==> config.mk <==
export PLATFORM = asap7
export DESIGN_NAME = cc_speed_monitor_flat
export DESIGN_NICKNAME = d
export VERILOG_FILES = /design/src/rtl/cc_speed_monitor_pkg.sv /design/src/rtl/cc_speed_monitor_if.sv /design/src/rtl/cc_speed_channel.sv /design/src/rtl/cc_speed_monitor.sv /design/src/flat_wrapper.sv
export SDC_FILE = /design/constraint.sdc
export NUM_CORES = 1
export LEC_CHECK = 0
export BUFFER_PORTS_ARGS = -buffer_cell BUFx3_ASAP7_75t_R
export CORE_ASPECT_RATIO = 0.75
export CORE_MARGIN = 0.75
export CORE_UTILIZATION = 52
export CORNER = TC
export CTS_BUF_LIST = BUFx16f_ASAP7_75t_R
export CTS_CLUSTER_SIZE = 40
export DETAILED_ROUTE_END_ITERATION = 10
export PLACE_DENSITY_LB_ADDON = 0.15
export SYNTH_ARGS = -nofsm -noshare
export SYNTH_HDL_FRONTEND = slang
export SYNTH_SLANG_ARGS = --single-unit
==> constraint.sdc <==
# times in ps, capacitances in fF
create_clock -name CC_SPEEDMONITOR_CLOCK_50 -period 390 [get_ports CC_SPEEDMONITOR_CLOCK_50]
set_input_delay 19.5 -clock CC_SPEEDMONITOR_CLOCK_50 [delete_from_list [all_inputs] [get_ports CC_SPEEDMONITOR_CLOCK_50]]
set_output_delay 19.5 -clock CC_SPEEDMONITOR_CLOCK_50 [all_outputs]
set_load 3 [all_outputs]
==> src/rtl/cc_speed_monitor_pkg.sv <==
`default_nettype none
// ============================================================================
// Module  : cc_speed_monitor_pkg
// Brief   : Shared state encoding, sizing helper and reset constants for the
//           multi-channel speed monitor.
// Revision: 1.0
// ============================================================================
package cc_speed_monitor_pkg;

    localparam logic [1:0] ST_BELOW  = 2'd0;
    localparam logic [1:0] ST_ARM    = 2'd1;
    localparam logic [1:0] ST_ALARM  = 2'd2;
    localparam logic [1:0] ST_DISARM = 2'd3;

    typedef enum logic [1:0] {
        S_BELOW  = ST_BELOW,
        S_ARM    = ST_ARM,
        S_ALARM  = ST_ALARM,
        S_DISARM = ST_DISARM
    } state_t;

    // Debounce counter holds up to CONFIRM-1, and CONFIRM never exceeds 15.
    localparam int c_CNT_WIDTH = 4;

    // Limits reset to all ones so an unprogrammed channel only alarms at full scale.
    localparam logic [63:0] c_LIMIT_RESET = '1;

    // Ceiling log2 with a floor of 1, so a single channel still has a select bit.
    function automatic int clog2(input int value);
        int result;
        result = 0;
        while ((1 << result) < value) begin
            result = result + 1;
        end
        if (result < 1) begin
            result = 1;
        end
        return result;
    endfunction

endpackage
`default_nettype wire

==> src/rtl/cc_speed_monitor_if.sv <==
`default_nettype none
// ============================================================================
// Module  : cc_speed_monitor_if
// Brief   : Sample, limit-load and alarm bundle between the speed counters,
//           the monitor and the motor-control/alarm logic.
// Revision: 1.0
// ============================================================================
interface cc_speed_monitor_if
    import cc_speed_monitor_pkg::*;
#(
    parameter int DATAWIDTH = 8,
    parameter int CHANNELS  = 4,
    parameter int CHWIDTH   = clog2(CHANNELS)
);

    logic [CHANNELS*DATAWIDTH-1:0] CC_SPEEDMONITOR_data_InBUS;
    logic [CHANNELS-1:0]           CC_SPEEDMONITOR_sample_InHigh;
    logic [DATAWIDTH-1:0]          CC_SPEEDMONITOR_limitHigh_InBUS;
    logic [DATAWIDTH-1:0]          CC_SPEEDMONITOR_limitLow_InBUS;
    logic [CHWIDTH-1:0]            CC_SPEEDMONITOR_limitChannel_InBUS;
    logic                          CC_SPEEDMONITOR_loadSignal_InLow;
    logic                          CC_SPEEDMONITOR_loadAck_OutHigh;
    logic [CHANNELS-1:0]           CC_SPEEDMONITOR_clearSticky_InHigh;
    logic [CHANNELS-1:0]           CC_SPEEDMONITOR_signal_OutLow;
    logic                          CC_SPEEDMONITOR_anySignal_OutLow;
    logic [CHANNELS-1:0]           CC_SPEEDMONITOR_sticky_OutHigh;

    modport master (
        output CC_SPEEDMONITOR_data_InBUS,
        output CC_SPEEDMONITOR_sample_InHigh,
        output CC_SPEEDMONITOR_limitHigh_InBUS,
        output CC_SPEEDMONITOR_limitLow_InBUS,
        output CC_SPEEDMONITOR_limitChannel_InBUS,
        output CC_SPEEDMONITOR_loadSignal_InLow,
        input  CC_SPEEDMONITOR_loadAck_OutHigh,
        output CC_SPEEDMONITOR_clearSticky_InHigh,
        input  CC_SPEEDMONITOR_signal_OutLow,
        input  CC_SPEEDMONITOR_anySignal_OutLow,
        input  CC_SPEEDMONITOR_sticky_OutHigh
    );

    modport slave (
        input  CC_SPEEDMONITOR_data_InBUS,
        input  CC_SPEEDMONITOR_sample_InHigh,
        input  CC_SPEEDMONITOR_limitHigh_InBUS,
        input  CC_SPEEDMONITOR_limitLow_InBUS,
        input  CC_SPEEDMONITOR_limitChannel_InBUS,
        input  CC_SPEEDMONITOR_loadSignal_InLow,
        output CC_SPEEDMONITOR_loadAck_OutHigh,
        input  CC_SPEEDMONITOR_clearSticky_InHigh,
        output CC_SPEEDMONITOR_signal_OutLow,
        output CC_SPEEDMONITOR_anySignal_OutLow,
        output CC_SPEEDMONITOR_sticky_OutHigh
    );

endinterface
`default_nettype wire

==> src/rtl/cc_speed_channel.sv <==
`default_nettype none
// ============================================================================
// Module  : cc_speed_channel
// Brief   : One monitor channel: limit pair, debounced hysteresis FSM,
//           registered active-low alarm and sticky flag.
// Revision: 1.0
// ============================================================================
module cc_speed_channel
    import cc_speed_monitor_pkg::*;
#(
    parameter int DATAWIDTH = 8,
    parameter int CONFIRM   = 3
) (
    input  wire logic                 clk,
    input  wire logic                 rst_n,
    input  wire logic [DATAWIDTH-1:0] i_sample,
    input  wire logic                 i_sampleValid,
    input  wire logic                 i_limitWrite,
    input  wire logic [DATAWIDTH-1:0] i_limitHigh,
    input  wire logic [DATAWIDTH-1:0] i_limitLow,
    input  wire logic                 i_clearSticky,
    output logic                      o_signal,
    output logic                      o_sticky
);

    localparam logic [c_CNT_WIDTH-1:0] c_LAST = c_CNT_WIDTH'(CONFIRM - 1);

    state_t                   r_state;
    state_t                   w_stateNext;
    logic [c_CNT_WIDTH-1:0]   r_cnt;
    logic [c_CNT_WIDTH-1:0]   w_cntNext;
    logic [DATAWIDTH-1:0]     r_limitHigh;
    logic [DATAWIDTH-1:0]     r_limitLow;
    logic                     r_signal;
    logic                     r_sticky;
    logic                     w_atHigh;
    logic                     w_belowLow;
    logic                     w_enterAlarm;

    assign w_atHigh   = (i_sample >= r_limitHigh);
    assign w_belowLow = (i_sample <  r_limitLow);

    // A low limit above the high limit collapses to the high limit: no hysteresis.
    always_ff @(posedge clk or negedge rst_n) begin
        if (!rst_n) begin
            r_limitHigh <= c_LIMIT_RESET[DATAWIDTH-1:0];
            r_limitLow  <= c_LIMIT_RESET[DATAWIDTH-1:0];
        end else if (i_limitWrite) begin
            r_limitHigh <= i_limitHigh;
            r_limitLow  <= (i_limitLow > i_limitHigh) ? i_limitHigh : i_limitLow;
        end
    end

    always_comb begin
        w_stateNext  = r_state;
        w_cntNext    = r_cnt;
        w_enterAlarm = 1'b0;
        if (i_sampleValid) begin
            case (r_state)
                S_BELOW: begin
                    if (w_atHigh) begin
                        if (CONFIRM == 1) begin
                            w_stateNext  = S_ALARM;
                            w_enterAlarm = 1'b1;
                        end else begin
                            w_stateNext = S_ARM;
                            w_cntNext   = c_CNT_WIDTH'(1);
                        end
                    end
                end
                S_ARM: begin
                    if (!w_atHigh) begin
                        w_stateNext = S_BELOW;
                        w_cntNext   = '0;
                    end else if (r_cnt == c_LAST) begin
                        w_stateNext  = S_ALARM;
                        w_cntNext    = '0;
                        w_enterAlarm = 1'b1;
                    end else begin
                        w_cntNext = r_cnt + 1'b1;
                    end
                end
                S_ALARM: begin
                    if (w_belowLow) begin
                        if (CONFIRM == 1) begin
                            w_stateNext = S_BELOW;
                        end else begin
                            w_stateNext = S_DISARM;
                            w_cntNext   = c_CNT_WIDTH'(1);
                        end
                    end
                end
                S_DISARM: begin
                    if (!w_belowLow) begin
                        w_stateNext = S_ALARM;
                        w_cntNext   = '0;
                    end else if (r_cnt == c_LAST) begin
                        w_stateNext = S_BELOW;
                        w_cntNext   = '0;
                    end else begin
                        w_cntNext = r_cnt + 1'b1;
                    end
                end
            endcase
        end
    end

    // Alarm output follows the next state so it flips on the confirming edge.
    always_ff @(posedge clk or negedge rst_n) begin
        if (!rst_n) begin
            r_state  <= S_BELOW;
            r_cnt    <= '0;
            r_signal <= 1'b1;
            r_sticky <= 1'b0;
        end else begin
            r_state  <= w_stateNext;
            r_cnt    <= w_cntNext;
            r_signal <= !((w_stateNext == S_ALARM) || (w_stateNext == S_DISARM));
            if (w_enterAlarm) begin
                r_sticky <= 1'b1;
            end else if (i_clearSticky) begin
                r_sticky <= 1'b0;
            end
        end
    end

    assign o_signal = r_signal;
    assign o_sticky = r_sticky;

endmodule
`default_nettype wire

==> src/rtl/cc_speed_monitor.sv <==
`default_nettype none
// ============================================================================
// Module  : cc_speed_monitor
// Brief   : Multi-channel speed limit monitor: load-edge detection, channel
//           decode, load acknowledge and aggregate alarm around N channels.
// Revision: 1.0
// ============================================================================
module cc_speed_monitor
    import cc_speed_monitor_pkg::*;
#(
    parameter int SPEEDMONITOR_DATAWIDTH = 8,
    parameter int SPEEDMONITOR_CHANNELS  = 4,
    parameter int SPEEDMONITOR_CONFIRM   = 3,
    parameter int SPEEDMONITOR_CHWIDTH   = clog2(SPEEDMONITOR_CHANNELS)
) (
    input  wire logic         CC_SPEEDMONITOR_CLOCK_50,
    input  wire logic         CC_SPEEDMONITOR_RESET_InLow,
    cc_speed_monitor_if.slave speedBus
);

    localparam int W = SPEEDMONITOR_DATAWIDTH;
    localparam logic [SPEEDMONITOR_CHWIDTH:0] c_CHANNELS =
        (SPEEDMONITOR_CHWIDTH + 1)'(SPEEDMONITOR_CHANNELS);

    logic                             r_loadPrev;
    logic                             r_loadAck;
    logic                             w_loadEdge;
    logic                             w_channelInRange;
    logic                             w_loadAccept;
    logic [SPEEDMONITOR_CHANNELS-1:0] w_limitWrite;
    logic [SPEEDMONITOR_CHANNELS-1:0] w_signal;
    logic [SPEEDMONITOR_CHANNELS-1:0] w_sticky;

    // History resets high so a load held low through reset still loads once.
    assign w_loadEdge       = r_loadPrev && !speedBus.CC_SPEEDMONITOR_loadSignal_InLow;
    assign w_channelInRange = ({1'b0, speedBus.CC_SPEEDMONITOR_limitChannel_InBUS} < c_CHANNELS);
    assign w_loadAccept     = w_loadEdge && w_channelInRange;

    always_ff @(posedge CC_SPEEDMONITOR_CLOCK_50 or negedge CC_SPEEDMONITOR_RESET_InLow) begin
        if (!CC_SPEEDMONITOR_RESET_InLow) begin
            r_loadPrev <= 1'b1;
            r_loadAck  <= 1'b0;
        end else begin
            r_loadPrev <= speedBus.CC_SPEEDMONITOR_loadSignal_InLow;
            r_loadAck  <= w_loadAccept;
        end
    end

    generate
        for (genvar k = 0; k < SPEEDMONITOR_CHANNELS; k++) begin : g_channel
            assign w_limitWrite[k] = w_loadAccept &&
                (speedBus.CC_SPEEDMONITOR_limitChannel_InBUS == SPEEDMONITOR_CHWIDTH'(k));

            cc_speed_channel #(
                .DATAWIDTH (W),
                .CONFIRM   (SPEEDMONITOR_CONFIRM)
            ) u_channel (
                .clk           (CC_SPEEDMONITOR_CLOCK_50),
                .rst_n         (CC_SPEEDMONITOR_RESET_InLow),
                .i_sample      (speedBus.CC_SPEEDMONITOR_data_InBUS[k*W +: W]),
                .i_sampleValid (speedBus.CC_SPEEDMONITOR_sample_InHigh[k]),
                .i_limitWrite  (w_limitWrite[k]),
                .i_limitHigh   (speedBus.CC_SPEEDMONITOR_limitHigh_InBUS),
                .i_limitLow    (speedBus.CC_SPEEDMONITOR_limitLow_InBUS),
                .i_clearSticky (speedBus.CC_SPEEDMONITOR_clearSticky_InHigh[k]),
                .o_signal      (w_signal[k]),
                .o_sticky      (w_sticky[k])
            );
        end
    endgenerate

    assign speedBus.CC_SPEEDMONITOR_loadAck_OutHigh  = r_loadAck;
    assign speedBus.CC_SPEEDMONITOR_signal_OutLow    = w_signal;
    assign speedBus.CC_SPEEDMONITOR_anySignal_OutLow = &w_signal;
    assign speedBus.CC_SPEEDMONITOR_sticky_OutHigh   = w_sticky;

endmodule
`default_nettype wire

==> src/flat_wrapper.sv <==
// flat-port wrapper written by rule: the top's interface ports become plain ports
module cc_speed_monitor_flat import cc_speed_monitor_pkg::*;
#(
    parameter int SPEEDMONITOR_DATAWIDTH = 8,
    parameter int SPEEDMONITOR_CHANNELS  = 4,
    parameter int SPEEDMONITOR_CONFIRM   = 3,
    parameter int SPEEDMONITOR_CHWIDTH   = clog2(SPEEDMONITOR_CHANNELS)
)
  (CC_SPEEDMONITOR_CLOCK_50, CC_SPEEDMONITOR_RESET_InLow, speedBus_CC_SPEEDMONITOR_data_InBUS, speedBus_CC_SPEEDMONITOR_sample_InHigh, speedBus_CC_SPEEDMONITOR_limitHigh_InBUS, speedBus_CC_SPEEDMONITOR_limitLow_InBUS, speedBus_CC_SPEEDMONITOR_limitChannel_InBUS, speedBus_CC_SPEEDMONITOR_loadSignal_InLow, speedBus_CC_SPEEDMONITOR_loadAck_OutHigh, speedBus_CC_SPEEDMONITOR_clearSticky_InHigh, speedBus_CC_SPEEDMONITOR_signal_OutLow, speedBus_CC_SPEEDMONITOR_anySignal_OutLow, speedBus_CC_SPEEDMONITOR_sticky_OutHigh);
  cc_speed_monitor_if #(.DATAWIDTH((8)), .CHANNELS((4)), .CHWIDTH(2)) speedBus_i ();
  input  wire logic CC_SPEEDMONITOR_CLOCK_50;
  input  wire logic CC_SPEEDMONITOR_RESET_InLow;
  input wire logic [$bits(speedBus_i.CC_SPEEDMONITOR_data_InBUS)-1:0] speedBus_CC_SPEEDMONITOR_data_InBUS;
  input wire logic [$bits(speedBus_i.CC_SPEEDMONITOR_sample_InHigh)-1:0] speedBus_CC_SPEEDMONITOR_sample_InHigh;
  input wire logic [$bits(speedBus_i.CC_SPEEDMONITOR_limitHigh_InBUS)-1:0] speedBus_CC_SPEEDMONITOR_limitHigh_InBUS;
  input wire logic [$bits(speedBus_i.CC_SPEEDMONITOR_limitLow_InBUS)-1:0] speedBus_CC_SPEEDMONITOR_limitLow_InBUS;
  input wire logic [$bits(speedBus_i.CC_SPEEDMONITOR_limitChannel_InBUS)-1:0] speedBus_CC_SPEEDMONITOR_limitChannel_InBUS;
  input wire logic [$bits(speedBus_i.CC_SPEEDMONITOR_loadSignal_InLow)-1:0] speedBus_CC_SPEEDMONITOR_loadSignal_InLow;
  output wire logic [$bits(speedBus_i.CC_SPEEDMONITOR_loadAck_OutHigh)-1:0] speedBus_CC_SPEEDMONITOR_loadAck_OutHigh;
  input wire logic [$bits(speedBus_i.CC_SPEEDMONITOR_clearSticky_InHigh)-1:0] speedBus_CC_SPEEDMONITOR_clearSticky_InHigh;
  output wire logic [$bits(speedBus_i.CC_SPEEDMONITOR_signal_OutLow)-1:0] speedBus_CC_SPEEDMONITOR_signal_OutLow;
  output wire logic [$bits(speedBus_i.CC_SPEEDMONITOR_anySignal_OutLow)-1:0] speedBus_CC_SPEEDMONITOR_anySignal_OutLow;
  output wire logic [$bits(speedBus_i.CC_SPEEDMONITOR_sticky_OutHigh)-1:0] speedBus_CC_SPEEDMONITOR_sticky_OutHigh;
  assign speedBus_i.CC_SPEEDMONITOR_data_InBUS = speedBus_CC_SPEEDMONITOR_data_InBUS;
  assign speedBus_i.CC_SPEEDMONITOR_sample_InHigh = speedBus_CC_SPEEDMONITOR_sample_InHigh;
  assign speedBus_i.CC_SPEEDMONITOR_limitHigh_InBUS = speedBus_CC_SPEEDMONITOR_limitHigh_InBUS;
  assign speedBus_i.CC_SPEEDMONITOR_limitLow_InBUS = speedBus_CC_SPEEDMONITOR_limitLow_InBUS;
  assign speedBus_i.CC_SPEEDMONITOR_limitChannel_InBUS = speedBus_CC_SPEEDMONITOR_limitChannel_InBUS;
  assign speedBus_i.CC_SPEEDMONITOR_loadSignal_InLow = speedBus_CC_SPEEDMONITOR_loadSignal_InLow;
  assign speedBus_CC_SPEEDMONITOR_loadAck_OutHigh = speedBus_i.CC_SPEEDMONITOR_loadAck_OutHigh;
  assign speedBus_i.CC_SPEEDMONITOR_clearSticky_InHigh = speedBus_CC_SPEEDMONITOR_clearSticky_InHigh;
  assign speedBus_CC_SPEEDMONITOR_signal_OutLow = speedBus_i.CC_SPEEDMONITOR_signal_OutLow;
  assign speedBus_CC_SPEEDMONITOR_anySignal_OutLow = speedBus_i.CC_SPEEDMONITOR_anySignal_OutLow;
  assign speedBus_CC_SPEEDMONITOR_sticky_OutHigh = speedBus_i.CC_SPEEDMONITOR_sticky_OutHigh;
  cc_speed_monitor #(.SPEEDMONITOR_DATAWIDTH(SPEEDMONITOR_DATAWIDTH), .SPEEDMONITOR_CHANNELS(SPEEDMONITOR_CHANNELS), .SPEEDMONITOR_CONFIRM(SPEEDMONITOR_CONFIRM), .SPEEDMONITOR_CHWIDTH(SPEEDMONITOR_CHWIDTH)) u_core (.CC_SPEEDMONITOR_CLOCK_50(CC_SPEEDMONITOR_CLOCK_50), .CC_SPEEDMONITOR_RESET_InLow(CC_SPEEDMONITOR_RESET_InLow), .speedBus(speedBus_i));
endmodule
# Word-level counts from Yosys, hierarchy flattened
# Cells that the tools add are included.
# word_totals
ff_bits	98
in_bits	61
out_inout_bits	10
# classes
n_addsub	4
order_cmp	9
n_eq_ne	35
muxes	81
reduce_logical	28
# ops
op	n
$mux W4	20
$pmux W4 S4	4
$mux W2	28
$eq A2 B2 Y1 const B	18
$ge A8 B8 Y1	4
$lt A8 B8 Y1	4
$pmux W2 S4	4
$mux W1	24
$add A4 B1 Y4 const B	4
$eq A4 B2 Y1 const B	4
$ne A2 B2 Y1 const B	8
$reduce_and A3 Y1	4
$eq A2 B1 Y1 const B	5
$logic_not A2 Y1	5
$gt A8 B8 Y1	1
$mux W8	1
$reduce_bool A2 Y1	4
$logic_and A1 B1 Y1	5
$logic_not A1 Y1	5
$logic_or A1 B1 Y1	4
$reduce_and A4 Y1	1

# Longest topological paths before layout
# Gate-level depths: netlist of the first run.
# depth
depth_word	8
mapped_depth	10

# Cells and area by module
# Synthesis of the first run repeated with hierarchy kept, for this count alone.
# hier_totals
hier_cells	732
area_unflattened_um2	104.276
# by_module_without_submodules
mod	instances	cells_each	area_each_um2	seq_area_each_um2
cc_speed_channel (u_core.g_channel[0].u_channel ...)	3	177	25.384	9.098
cc_speed_channel (u_core.g_channel[3].u_channel)	1	188	26.477	9.098
cc_speed_monitor	1	13	1.648	0.758

# Worst setup path before layout of the first run
# OpenSTA, ideal clock, no wires.
# synth_path
path_kind	register to register
start	register u_core.g_channel[3].u_channel.r_limitLow[6]
end	register u_core.g_channel[3].u_channel.r_cnt[2]
setup_ps	28.6
t_arrival_ps	319.9
required_time_ps	361.4
slack_ps	41.6
path_stages_with_launch	9
path_buffers	1
cell_sequence	DFFASRHQNx1 -> OA211x2 -> AO21x1 -> AO221x1 -> OA211x2 -> BUFx2 -> OR3x1 -> OR5x1 -> OAI21x1
# synth_via
elab_chain_len	3
elab_cells_between_ends	5
cone_classes	order compare: 1; eq/ne: 1; mux: 2; reduce/logical: 1
# synth_rtl
item	line_no	source
start, declared	cc_speed_channel.sv:33	logic [DATAWIDTH-1:0] r_limitLow;
start signal, assigned	cc_speed_channel.sv:47	r_limitLow <= c_LIMIT_RESET[DATAWIDTH-1:0];
start signal, assigned	cc_speed_channel.sv:50	r_limitLow <= (i_limitLow > i_limitHigh) ? i_limitHigh : i_limitLow;
$lt A8 B8 Y1 (*)	cc_speed_channel.sv:41	assign w_belowLow = (i_sample < r_limitLow);
$mux W4 or $ne A2 B2 Y1 (tied branches)	-	
$pmux W4 S4 or $reduce_and A3 Y1 (tied branches)	-	
end signal, assigned	cc_speed_channel.sv:117	r_cnt <= w_cntNext;
end, declared	cc_speed_channel.sv:30	logic [c_CNT_WIDTH-1:0] r_cnt;
# Mark *: on every way between the ends. The rest lies on a longest branch, timed or not.
# A chain may end at the register's enable or synchronous reset.

# Worst setup path in the final report of the first run
# layout_path
start	register u_core.g_channel[3].u_channel.r_limitLow[7]
end	register u_core.g_channel[3].u_channel.r_cnt[2]
# Same word-level chain as after synthesis.

==> results of run 1 <==
==> stage by stage <==
stage               std cells    util  instance area, µm²  worst slack, ps  total power, mW
floorplan                 749       -               95.53            41.59           0.7684
global placement          871  0.5838               101.2            51.03           0.8227
detailed placement        871  0.5838               101.2            45.68           0.8328
CTS                       904  0.6120               106.1            49.34            1.127
global route              904  0.6120               106.1            37.08            1.162
finish                    904  0.6120               106.1            49.75            1.127
==> how the worst max path moves through the flow <==
stage / start / end / slack (ps) / depth (start not counted)
2_1_floorplan: u_core.g_channel[3].u_channel.r_limitLow[6]$_DFFE_PN1P_ / u_core.g_channel[3].u_channel.r_cnt[2]$_DFFE_PN0P_ / 42 / 8
3_3_place_gp: u_core.g_channel[3].u_channel.r_limitLow[7]$_DFFE_PN1P_ / u_core.g_channel[3].u_channel.r_cnt[2]$_DFFE_PN0P_ / 51 / 7
3_5_place_dp: u_core.g_channel[3].u_channel.r_limitLow[6]$_DFFE_PN1P_ / u_core.g_channel[3].u_channel.r_cnt[2]$_DFFE_PN0P_ / 46 / 7
4_1_cts: u_core.g_channel[3].u_channel.r_limitLow[6]$_DFFE_PN1P_ / u_core.g_channel[3].u_channel.r_cnt[2]$_DFFE_PN0P_ / 49 / 7
5_1_grt: u_core.g_channel[3].u_channel.r_limitLow[6]$_DFFE_PN1P_ / u_core.g_channel[3].u_channel.r_cnt[2]$_DFFE_PN0P_ / 37 / 7
6_report: u_core.g_channel[3].u_channel.r_limitLow[7]$_DFFE_PN1P_ / u_core.g_channel[3].u_channel.r_cnt[2]$_DFFE_PN0P_ / 50 / 7
==> cells in the mapped netlist (19+ instances only) <==
master / number
AND2x2: 30
OR3x1: 64
XOR2x2: 19
OA21x2: 21
NAND2x1: 27
BUFx2: 27
INVx1: 77
AND3x1: 19
NOR2x1: 41
DFFASRHQNx1: 98
AO21x1: 45
OA211x2: 45
==> routing by layer <==
layer | vias to the layer above | track usage
M1 | 2529 | -
M2 | 3760 | 0.2651
M3 | 457 | 0.2092
M4 | 54 | 0.03190
M5 | 0 | 0.02142
M6 | 0 | 0
M7 | - | 0
==> area by class of cell <==
class	count	area, µm²
fillers	915	67.24
repair buffers	96	8.267
well taps	84	2.449
flip-flops and latches	98	37.15
tie cells	98	4.287
clock buffers	9	2.887
clock inverters	7	0.7582
multi-input cells	435	46.89
inverters	77	3.368
==> sequential cells by signal, summed over array words and instances (netlist names) <==
| signal | flops |
|---|---|
| u_core.g_channel.u_channel.o_signal | 4 |
| u_core.g_channel.u_channel.r_limitHigh | 32 |
| u_core.speedBus.CC_SPEEDMONITOR_loadAck_OutHigh | 1 |
| u_core.g_channel.u_channel.r_limitLow | 32 |
| u_core.g_channel.u_channel.o_sticky | 4 |
| u_core.g_channel.u_channel.r_state | 8 |
| u_core.g_channel.u_channel.r_cnt | 16 |
| u_core.r_loadPrev | 1 |
==> cells by family (layout without fill, tap and decap cells) <==
group | after synthesis | count (layout)
simple gates | 209 | 209
xor+xnor | 30 | 30
other cells | 1 | 98
buf+inv | 118 | 189
compound gates | 185 | 185
flops | 98 | 98
fa+ha+maj | 11 | 11
==> where the power goes <==
| group | switching, mW | internal (mW) | leakage (nW) | total (mW) |
|---|---|---|---|---|
| registers | 0.0874 | 0.357 | 17.1 | 0.444 |
| logic | 0.179 | 0.212 | 50.6 | 0.391 |
| clock network | 0.126 | 0.166 | 5.21 | 0.292 |
==> tightest hold or removal path, stage by stage <==
cell and delay (ps):
BUFx2 13, BUFx3 21, OAI21x1 10
==> flow_metrics.env, run 1 <==
export IMPL_status="finished, final reports clean"
export IMPL_synth_top_area_frac=0.4070
export IMPL_dp_hpwl_mm=1.346
export IMPL_nets=876
export IMPL_syn_avg_cell_area_um2=0.1400
export IMPL_clock_path_buffers=2
export IMPL_drtAntennaViolNets=0
export IMPL_startpoint_type="register"
export IMPL_gr_total_overflow=0
export IMPL_hold_path_class="in -> reg"
export IMPL_slew_viol_final=0
export IMPL_r2r_start="u_core.g_channel[3].u_channel.r_limitLow[7]$_DFFE_PN1P_"
export IMPL_rows=42
export IMPL_grt_pass1_wl_mm=3.002
export IMPL_crit_fanout=7
export IMPL_core_area_um2=173.3
export IMPL_yosysTopAreaCell="DFFASRHQNx1"
export IMPL_crit_slowest_cell="DFFASRHQNx1"
export IMPL_maxSlewHeadroom=0.4501
export IMPL_numCtsBuffers=9
export IMPL_min_to="u_core.g_channel[1].u_channel.r_state[0]$_DFF_PN0_"
export IMPL_synth_xor_area_frac=0.05287
export IMPL_drt_wl_total_mm=1.869
export IMPL_max_freq_mhz=2939
export IMPL_r2r_cells=7
export IMPL_vias_per_cell=7.522
export IMPL_synth_compound_area_frac=0.2380
export IMPL_final_setup_tns_ps=0
export IMPL_p_per_area_nw_per_um2=10630
export IMPL_hold_viol=0
export IMPL_drive_gt1_frac=0.3268
export IMPL_synth_fa_ha_area_frac=0.01581
export IMPL_die_height_um=12.97
export IMPL_rr_endpoint="u_core.g_channel[3].u_channel.r_cnt[2]$_DFFE_PN0P_"
export IMPL_worstPathCellList="OA211x2, AO21x1, AO221x1, OA211x2, OR3x1, OR5x1, OAI21x1"
export IMPL_path_delay_family="compound AO/OA/AOI/OAI gates"
export IMPL_crit_arrival_ps=368
export IMPL_yosys_area_share_simple=0.2070
export IMPL_synth_async_reset_ratio=1.000
export IMPL_synth_area_top_cells="DFFASRHQNx1 41%, OR3x1 6.1%, OA211x2 5.7%"
export IMPL_cts_setup_buffers=0
export IMPL_first_pass_iters=4
export IMPL_fin_crit_ps=340.2
export IMPL_io_buffer_count=70
export IMPL_antenna_cells=0
export IMPL_setup_viol=0
export IMPL_num_io_pins=71
export IMPL_clkLatencyLatePin_ps=50
export IMPL_path_clk_slew_ps=13
export IMPL_final_cell_mix="98 x DFFASRHQNx1, 98 x TIEHIx1, 77 x INVx1, 77 x BUFx3, 64 x OR3x1"
export IMPL_yosysUniqueCellTypes=43
export IMPL_vias=6800
export IMPL_syn_to_final_growth_pct=16.18
export IMPL_synth_seq_cells=98
export IMPL_worst_pin_slew_ps=176.0
export IMPL_synth_comb_area_leader="compound AO/OA/AOI/OAI gates"
export IMPL_wl_per_cell_um=2.067
export IMPL_hp_start="speedBus_CC_SPEEDMONITOR_sample_InHigh[1]"
export IMPL_r2r_slack_ps=50
export IMPL_yosys_most_used_dff="DFFASRHQNx1"
export IMPL_netlist_area_um2=91.29
export IMPL_wl_m2_um=725
export IMPL_drv_cap=0
export IMPL_end_kind="register"
export IMPL_m3WireLength_um=890
export IMPL_fin_crit_sh=0.8724
export IMPL_crit_path_max_incr_delay_ps=72
export IMPL_clockRootBuffer="BUFx16f"
export IMPL_timing_hold_ws_ps=2.291
export IMPL_critPathKind="reg -> reg"
export IMPL_skew_ps=4.160
export IMPL_gp_congestion=0.5571
export IMPL_htreeDepth=3
export IMPL_hold_buffers=17
export IMPL_cts_resized=0
export IMPL_clock_sinks=98
export IMPL_grt_start_max_net_pins=45
export IMPL_wl_m4_um=210
export IMPL_die_area_um2=218.0
export IMPL_whs_path_depth=3
export IMPL_grtUsageTotal=0.1076
export IMPL_ys_seq_area_frac=0.4070
export IMPL_crit_top_cell="OA211x2"
export IMPL_rsz0062_at_grt="false"
export IMPL_drc=0
export IMPL_yosysWarnings=1
export IMPL_p_leak_nw=72.89
export IMPL_cts_tree="done"
export IMPL_cp_required_ps=418
export IMPL_grt_pass1_vias=6205
export IMPL_start_util=0.5268
export IMPL_die_w_um=16.80
export IMPL_path_buf_inv=0
export IMPL_ir_worst_vdd_mv=4.685
export IMPL_routed_top_layer="M5"
export IMPL_drt_iter0_drc=221
export IMPL_synthCells=652
(Power assumes the default switching activity.)
==> run 2, diff against run 1 <==
--- a/config.mk
+++ b/config.mk
@@ -6,9 +6,11 @@
 export NUM_CORES = 1
 export LEC_CHECK = 0
 export BUFFER_PORTS_ARGS = -buffer_cell BUFx3_ASAP7_75t_R
+export CELL_PAD_IN_SITES_DETAIL_PLACEMENT = 1
+export CELL_PAD_IN_SITES_GLOBAL_PLACEMENT = 1
 export CORE_ASPECT_RATIO = 0.75
 export CORE_MARGIN = 0.75
-export CORE_UTILIZATION = 52
+export CORE_UTILIZATION = 48
 export CORNER = TC
 export CTS_BUF_LIST = BUFx16f_ASAP7_75t_R
 export CTS_CLUSTER_SIZE = 40
==> flow_metrics.env, run 2 (synthesized netlist as in run 1, its figures left out) <==
export IMPL_antenna_cells=0
export IMPL_slew_viol_final=0
export IMPL_crit_path_max_incr_delay_ps=73
export IMPL_path_clk_slew_ps=15
export IMPL_clkLatencyLatePin_ps=51
export IMPL_startpoint_type="register"
export IMPL_drv_cap=0
export IMPL_cts_tree="done"
export IMPL_whs_path_depth=2
export IMPL_final_cells=907
export IMPL_crit_fanout=7
export IMPL_final_cell_mix="98 x DFFASRHQNx1, 98 x TIEHIx1, 79 x BUFx3"
export IMPL_grt_pass1_wl_mm=3.262
export IMPL_rsz0062_at_grt="false"
export IMPL_hold_viol=0
export IMPL_drt_iter0_drc=139
export IMPL_setup_viol=0
export IMPL_wl_m4_um=172
export IMPL_critPathKind="reg -> reg"
export IMPL_crit_slowest_cell="DFFASRHQNx1"
export IMPL_cp_required_ps=420
export IMPL_io_buffer_count=70
export IMPL_numCtsBuffers=9
export IMPL_nets=875
export IMPL_p_leak_nw=72.75
export IMPL_drive_gt1_frac=0.3248
export IMPL_ir_worst_vdd_mv=3.847
export IMPL_crit_arrival_ps=371
export IMPL_drc=0
export IMPL_start_util=0.4840
export IMPL_maxSlewHeadroom=0.4493
export IMPL_cts_resized=0
export IMPL_vias_per_cell=7.508
export IMPL_worst_pin_slew_ps=176.2
export IMPL_syn_to_final_growth_pct=16.18
export IMPL_skew_ps=5.320
export IMPL_reg_top3="u_core.g_channel.u_channel.r_limitHigh x32, u_core.g_channel.u_channel.r_limitLow x32, u_core.g_channel.u_channel.r_cnt x16"
export IMPL_end_kind="register"
export IMPL_max_freq_mhz=2938
export IMPL_gr_total_overflow=0
export IMPL_clockRootBuffer="BUFx16f"
export IMPL_drtAntennaViolNets=0
export IMPL_core_area_um2=188.6
export IMPL_hold_path_class="in -> reg"
export IMPL_die_w_um=17.42
export IMPL_worstPathCellList="OA211x2, AO21x1, AO221x1, OA211x2, OR3x1, OR5x1, OAI21x1"
export IMPL_m3WireLength_mm=1.003
export IMPL_num_io_pins=71
export IMPL_die_height_um=13.44
export IMPL_final_setup_tns_ps=0
export IMPL_die_area_um2=234.2
export IMPL_dp_cells=876
export IMPL_wl_per_cell_um=2.248
export IMPL_dp_hpwl_mm=1.482
export IMPL_first_pass_iters=3
export IMPL_gp_congestion=0.5825
export IMPL_vias=6810
export IMPL_crit_top_cell="OA211x2"
export IMPL_status="finished, final reports clean"
export IMPL_rows=44
export IMPL_grt_pass1_vias=6555
export IMPL_grtUsageTotal=0.1092
export IMPL_timing_hold_ws_ps=2.589
export IMPL_drt_wl_total_mm=2.039
export IMPL_r2r_slack_ps=50
export IMPL_r2r_cells=7
export IMPL_grt_start_max_net_pins=40
export IMPL_htreeDepth=3
export IMPL_wl_m2_um=824
export IMPL_fin_crit_ps=340.4
export IMPL_p_per_area_nw_per_um2=10660
export IMPL_clock_sinks=98
export IMPL_clock_path_buffers=2
export IMPL_fin_crit_sh=0.8728
## run 2: cell types whose count changed in the layout (fill, tap and decap cells not counted), sizes merged
cell	change
BUF	-1
## run 2: path summary, 6_finish.rpt
kind | from | endpoint
min in group asynchronous | CC_SPEEDMONITOR_RESET_InLow | u_core.g_channel[0].u_channel.r_state[0]$_DFF_PN0_
worst max-delay path | u_core.g_channel[3].u_channel.r_limitLow[7]$_DFFE_PN1P_ | u_core.g_channel[3].u_channel.r_cnt[2]$_DFFE_PN0P_
worst max register to register | u_core.g_channel[3].u_channel.r_limitLow[7]$_DFFE_PN1P_ | u_core.g_channel[3].u_channel.r_cnt[2]$_DFFE_PN0P_
max in group asynchronous | CC_SPEEDMONITOR_RESET_InLow | u_core.g_channel[2].u_channel.o_signal$_DFF_PN1_
worst min register to register | u_core.g_channel[0].u_channel.o_sticky$_DFFE_PN0P_ | u_core.g_channel[0].u_channel.o_sticky$_DFFE_PN0P_
worst min-delay path | speedBus_CC_SPEEDMONITOR_limitHigh_InBUS[7] | u_core.g_channel[0].u_channel.r_limitHigh[7]$_DFFE_PN1P_
## run 2: routing by layer
layer	track usage	vias up	share of wire
M1	-	2527	-
M2	0.2643	3885	0.40
M3	0.2177	353	0.49
M4	0.03076	45	0.084
M5	0.02001	0	0.019
M6	0	0	0
M7	0	-	0
## run 2: timing repair
item | 4_1_cts | 5_1_grt
setup buffers | 0 | 0
endpoints found under the hold margin | 20 | 0
hold buffers | 15 | 0
endpoints found under the setup margin | 0 | 0
## run 2: critical path, delay by kind of cell, from the launching register on
kind               cells  cell delay (ps)
AOI/OAI and AO/OA      5              149
DFF                    1               73
and+or+nand+nor        2               99
## run 2: through the flow
step	power (mW)	cell area, µm²	util	setup WS [ps]
final	1.131	106.1	0.5623	49.61
after global routing	1.170	106.1	0.5623	37.24
after CTS	1.135	106.1	0.5623	48.47
after detailed placement	0.8386	101.3	0.5372	45.53
after global placement	0.8243	101.3	0.5372	50.72
after floorplan	0.7684	95.53	-	41.59
## run 2: layout make-up
type | count | area, µm²
Sequential cell | 98 | 37.15
Clock buffer | 9 | 2.887
Multi-Input combinational cell | 435 | 46.89
Tie cell | 98 | 4.287
Fill cell | 1336 | 82.55
Timing Repair Buffer | 95 | 8.150
Inverter | 77 | 3.368
Clock inverter | 7 | 0.7582
Tap cell | 88 | 2.566
## run 2: report_power, final
| part | switching, mW | total (mW) | internal (mW) |
|---|---|---|---|
| Clock | 0.125 | 0.291 | 0.166 |
| Combinational | 0.181 | 0.393 | 0.212 |
| Sequential | 0.0898 | 0.447 | 0.357 |
| Total | 0.396 | 1.13 | 0.735 |
==> run 3, diff against run 2 <==
--- a/config.mk
+++ b/config.mk
@@ -8,13 +8,14 @@
 export BUFFER_PORTS_ARGS = -buffer_cell BUFx3_ASAP7_75t_R
 export CELL_PAD_IN_SITES_DETAIL_PLACEMENT = 1
 export CELL_PAD_IN_SITES_GLOBAL_PLACEMENT = 1
-export CORE_ASPECT_RATIO = 0.75
+export CORE_ASPECT_RATIO = 1.4
 export CORE_MARGIN = 0.75
 export CORE_UTILIZATION = 48
 export CORNER = TC
 export CTS_BUF_LIST = BUFx16f_ASAP7_75t_R
 export CTS_CLUSTER_SIZE = 40
 export DETAILED_ROUTE_END_ITERATION = 10
+export MAX_ROUTING_LAYER = M5
 export PLACE_DENSITY_LB_ADDON = 0.15
 export SYNTH_ARGS = -nofsm -noshare
 export SYNTH_HDL_FRONTEND = slang
==> flow_metrics.env, run 3 (synthesized netlist as in run 1, its figures left out) <==
export IMPL_path_delay_family="compound AO/OA/AOI/OAI gates"
export IMPL_skew_ps=4.716
export IMPL_cp_required_ps=418
export IMPL_rr_endpoint="u_core.g_channel[3].u_channel.r_cnt[2]$_DFFE_PN0P_"
export IMPL_first_pass_iters=3
export IMPL_crit_arrival_ps=368
export IMPL_num_io_pins=71
export IMPL_gp_congestion=0.5980
export IMPL_final_cell_mix="98 x DFFASRHQNx1, 98 x TIEHIx1, 77 x INVx1"
export IMPL_place_ws_ps=45.31
export IMPL_timing_hold_ws_ps=4.036
export IMPL_end_kind="register"
export IMPL_path_clk_slew_ps=13
export IMPL_start_util=0.4853
export IMPL_clkPwrFrac=0.261
export IMPL_layout_setup_ws_ps=49.90
export IMPL_path_buf_inv=0
export IMPL_htreeDepth=3
export IMPL_cts_setup_buffers=0
export IMPL_grtUsageTotal=0.1337
export IMPL_pwr_share_comb=0.346
export IMPL_die_height_um=17.82
export IMPL_dp_cells=906
export IMPL_vias_per_cell=7.054
export IMPL_wl_m4_um=106
export IMPL_cp_depth=7
export IMPL_grt_pass1_wl_mm=3.135
export IMPL_crit_fanout=7
export IMPL_rows=60
export IMPL_m3WireLength_mm=1.075
export IMPL_fin_util=0.5705
export IMPL_drv_cap=0
export IMPL_drc=0
export IMPL_critPathKind="reg -> reg"
export IMPL_p_sw_uw=394.1
export IMPL_clockRootBuffer="BUFx16f"
export IMPL_core_area_um2=188.1
export IMPL_r2r_start="u_core.g_channel[3].u_channel.r_limitLow[6]$_DFFE_PN1P_"
export IMPL_crit_path_max_incr_delay_ps=66
export IMPL_register_area_um2=37.15
export IMPL_status="finished, final reports clean"
export IMPL_max_freq_mhz=2940
export IMPL_seqPwrFrac=0.393
export IMPL_crit_end="u_core.g_channel[3].u_channel.r_cnt[2]$_DFFE_PN0P_"
export IMPL_grt_pass1_vias=6400
export IMPL_worstPathCellList="OA211x2, AO21x1, AO221x1, OA211x2, OR3x1, OR5x1, OAI21x1"
export IMPL_numCtsBuffers=9
export IMPL_ir_worst_vdd_mv=2.979
export IMPL_syn_to_final_growth_pct=17.55
export IMPL_reg_top3="u_core.g_channel.u_channel.r_limitHigh x32, u_core.g_channel.u_channel.r_limitLow x32, u_core.g_channel.u_channel.r_cnt x16"
export IMPL_gr_total_overflow=0
export IMPL_antenna_cells=0
export IMPL_crit_top_cell="OA211x2"
export IMPL_p_leak_nw=73.38
export IMPL_final_cells=940
export IMPL_p_per_area_nw_per_um2=10540
export IMPL_fin_crit_ps=340.1
export IMPL_r2r_cells=7
export IMPL_dp_hpwl_mm=1.472
export IMPL_die_area_um2=234.4
export IMPL_nets=876
export IMPL_fillers=1357
export IMPL_cts_tree="done"
export IMPL_hold_path_class="in -> reg"
export IMPL_wl_m2_um=723
export IMPL_rsz0062_at_grt="false"
export IMPL_drive_gt1_frac=0.3268
export IMPL_vias=6631
export IMPL_r2r_slack_ps=50
export IMPL_drt_iter0_drc=176
export IMPL_clock_sinks=98
export IMPL_startpoint="u_core.g_channel[3].u_channel.r_limitLow[6]$_DFFE_PN1P_"
export IMPL_clkLatencyLatePin_ps=50
export IMPL_sw_frac_of_total=0.3483
export IMPL_drt_wl_total_mm=1.955
export IMPL_drtAntennaViolNets=0
export IMPL_fin_crit_sh=0.8721
export IMPL_die_w_um=13.16
export IMPL_startpoint_type="register"
export IMPL_hold_viol=0
export IMPL_final_setup_tns_ps=0
export IMPL_clock_path_buffers=2
export IMPL_slew_viol_final=0
export IMPL_p_int_uw=737.2
export IMPL_worst_pin_slew_ps=146.2
export IMPL_setup_viol=0
export IMPL_grt_start_max_net_pins=43
export IMPL_io_buffer_count=70
export IMPL_multi_input_area_um2=46.89
export IMPL_crit_slowest_cell="DFFASRHQNx1"
export IMPL_wl_per_cell_um=2.080
export IMPL_maxSlewHeadroom=0.5430
## run 3: changes by cell type in the layout (fill, tap and decap cells not counted)
cell and delta:
BUFx6f +3, INVx2 -1, BUFx3 -5, BUFx2 +3, INVx1 -1, CKINVDCx5p33 -1, INVx4 +2, CKINVDCx6p67 +1
## run 3: tightest hold or removal path, delay by kind of cell
kind / cells / cell delay, ps
AO/OA/AOI/OAI: 1 / 11
buffers and inverters: 2 / 34
## run 3: layout make-up
cell class,instances,area share
well taps,120,0.03261
clock inverters,7,0.008016
repair buffers,96,0.07799
multi-input cells,435,0.4370
flip-flops and latches,98,0.3462
clock buffers,9,0.02690
inverters,77,0.03139
tie cells,98,0.03995
## run 3: metal layers
layer / vias to the layer above / GRT usage / part of all wire
M2: 3783 / 0.2196 / 0.37
M5: 0 / 0.02586 / 0.025
M7: - / - / 0
M3: 274 / 0.2318 / 0.55
M4: 46 / 0.01767 / 0.054
M6: 0 / - / 0
M1: 2528 / - / -
## run 3: stage by stage
step / cell area [µm²] / power [mW]
floorplan: 95.53 / 0.7684
global placement: 102.3 / 0.8260
detailed placement: 102.3 / 0.8376
CTS: 107.3 / 1.136
global route: 107.3 / 1.172
finish: 107.3 / 1.131
## run 3: how the worst min path moves through the flow
stage,end,cells after the start,start,slack (ps)
after floorplan,u_core.g_channel[0].u_channel.o_signal$_DFF_PN1_,0,CC_SPEEDMONITOR_RESET_InLow,-7
after global placement,u_core.r_loadPrev$_DFF_PN1_,1,speedBus_CC_SPEEDMONITOR_loadSignal_InLow,29
after detailed placement,u_core.r_loadPrev$_DFF_PN1_,1,speedBus_CC_SPEEDMONITOR_loadSignal_InLow,29
after CTS,u_core.g_channel[1].u_channel.r_state[0]$_DFF_PN0_,3,speedBus_CC_SPEEDMONITOR_sample_InHigh[1],2
after global routing,u_core.g_channel[1].u_channel.r_state[0]$_DFF_PN0_,3,speedBus_CC_SPEEDMONITOR_sample_InHigh[1],3
final,u_core.g_channel[1].u_channel.r_state[0]$_DFF_PN0_,3,speedBus_CC_SPEEDMONITOR_sample_InHigh[1],4
## run 3: power by group through the flow
stage                     registers (mW)  clock network, mW  logic, mW
final                              0.445              0.295      0.391
after global routing               0.452              0.310      0.410
after floorplan                    0.425                  0      0.344
after global placement             0.447                  0      0.379
after CTS                          0.445              0.299      0.392
after detailed placement           0.450                  0      0.387
## run 3: repair_timing
action / in CTS / in global routing
endpoints found under the hold margin: 31 / 0
hold buffers: 18 / 0
resized for setup: 0 / 0
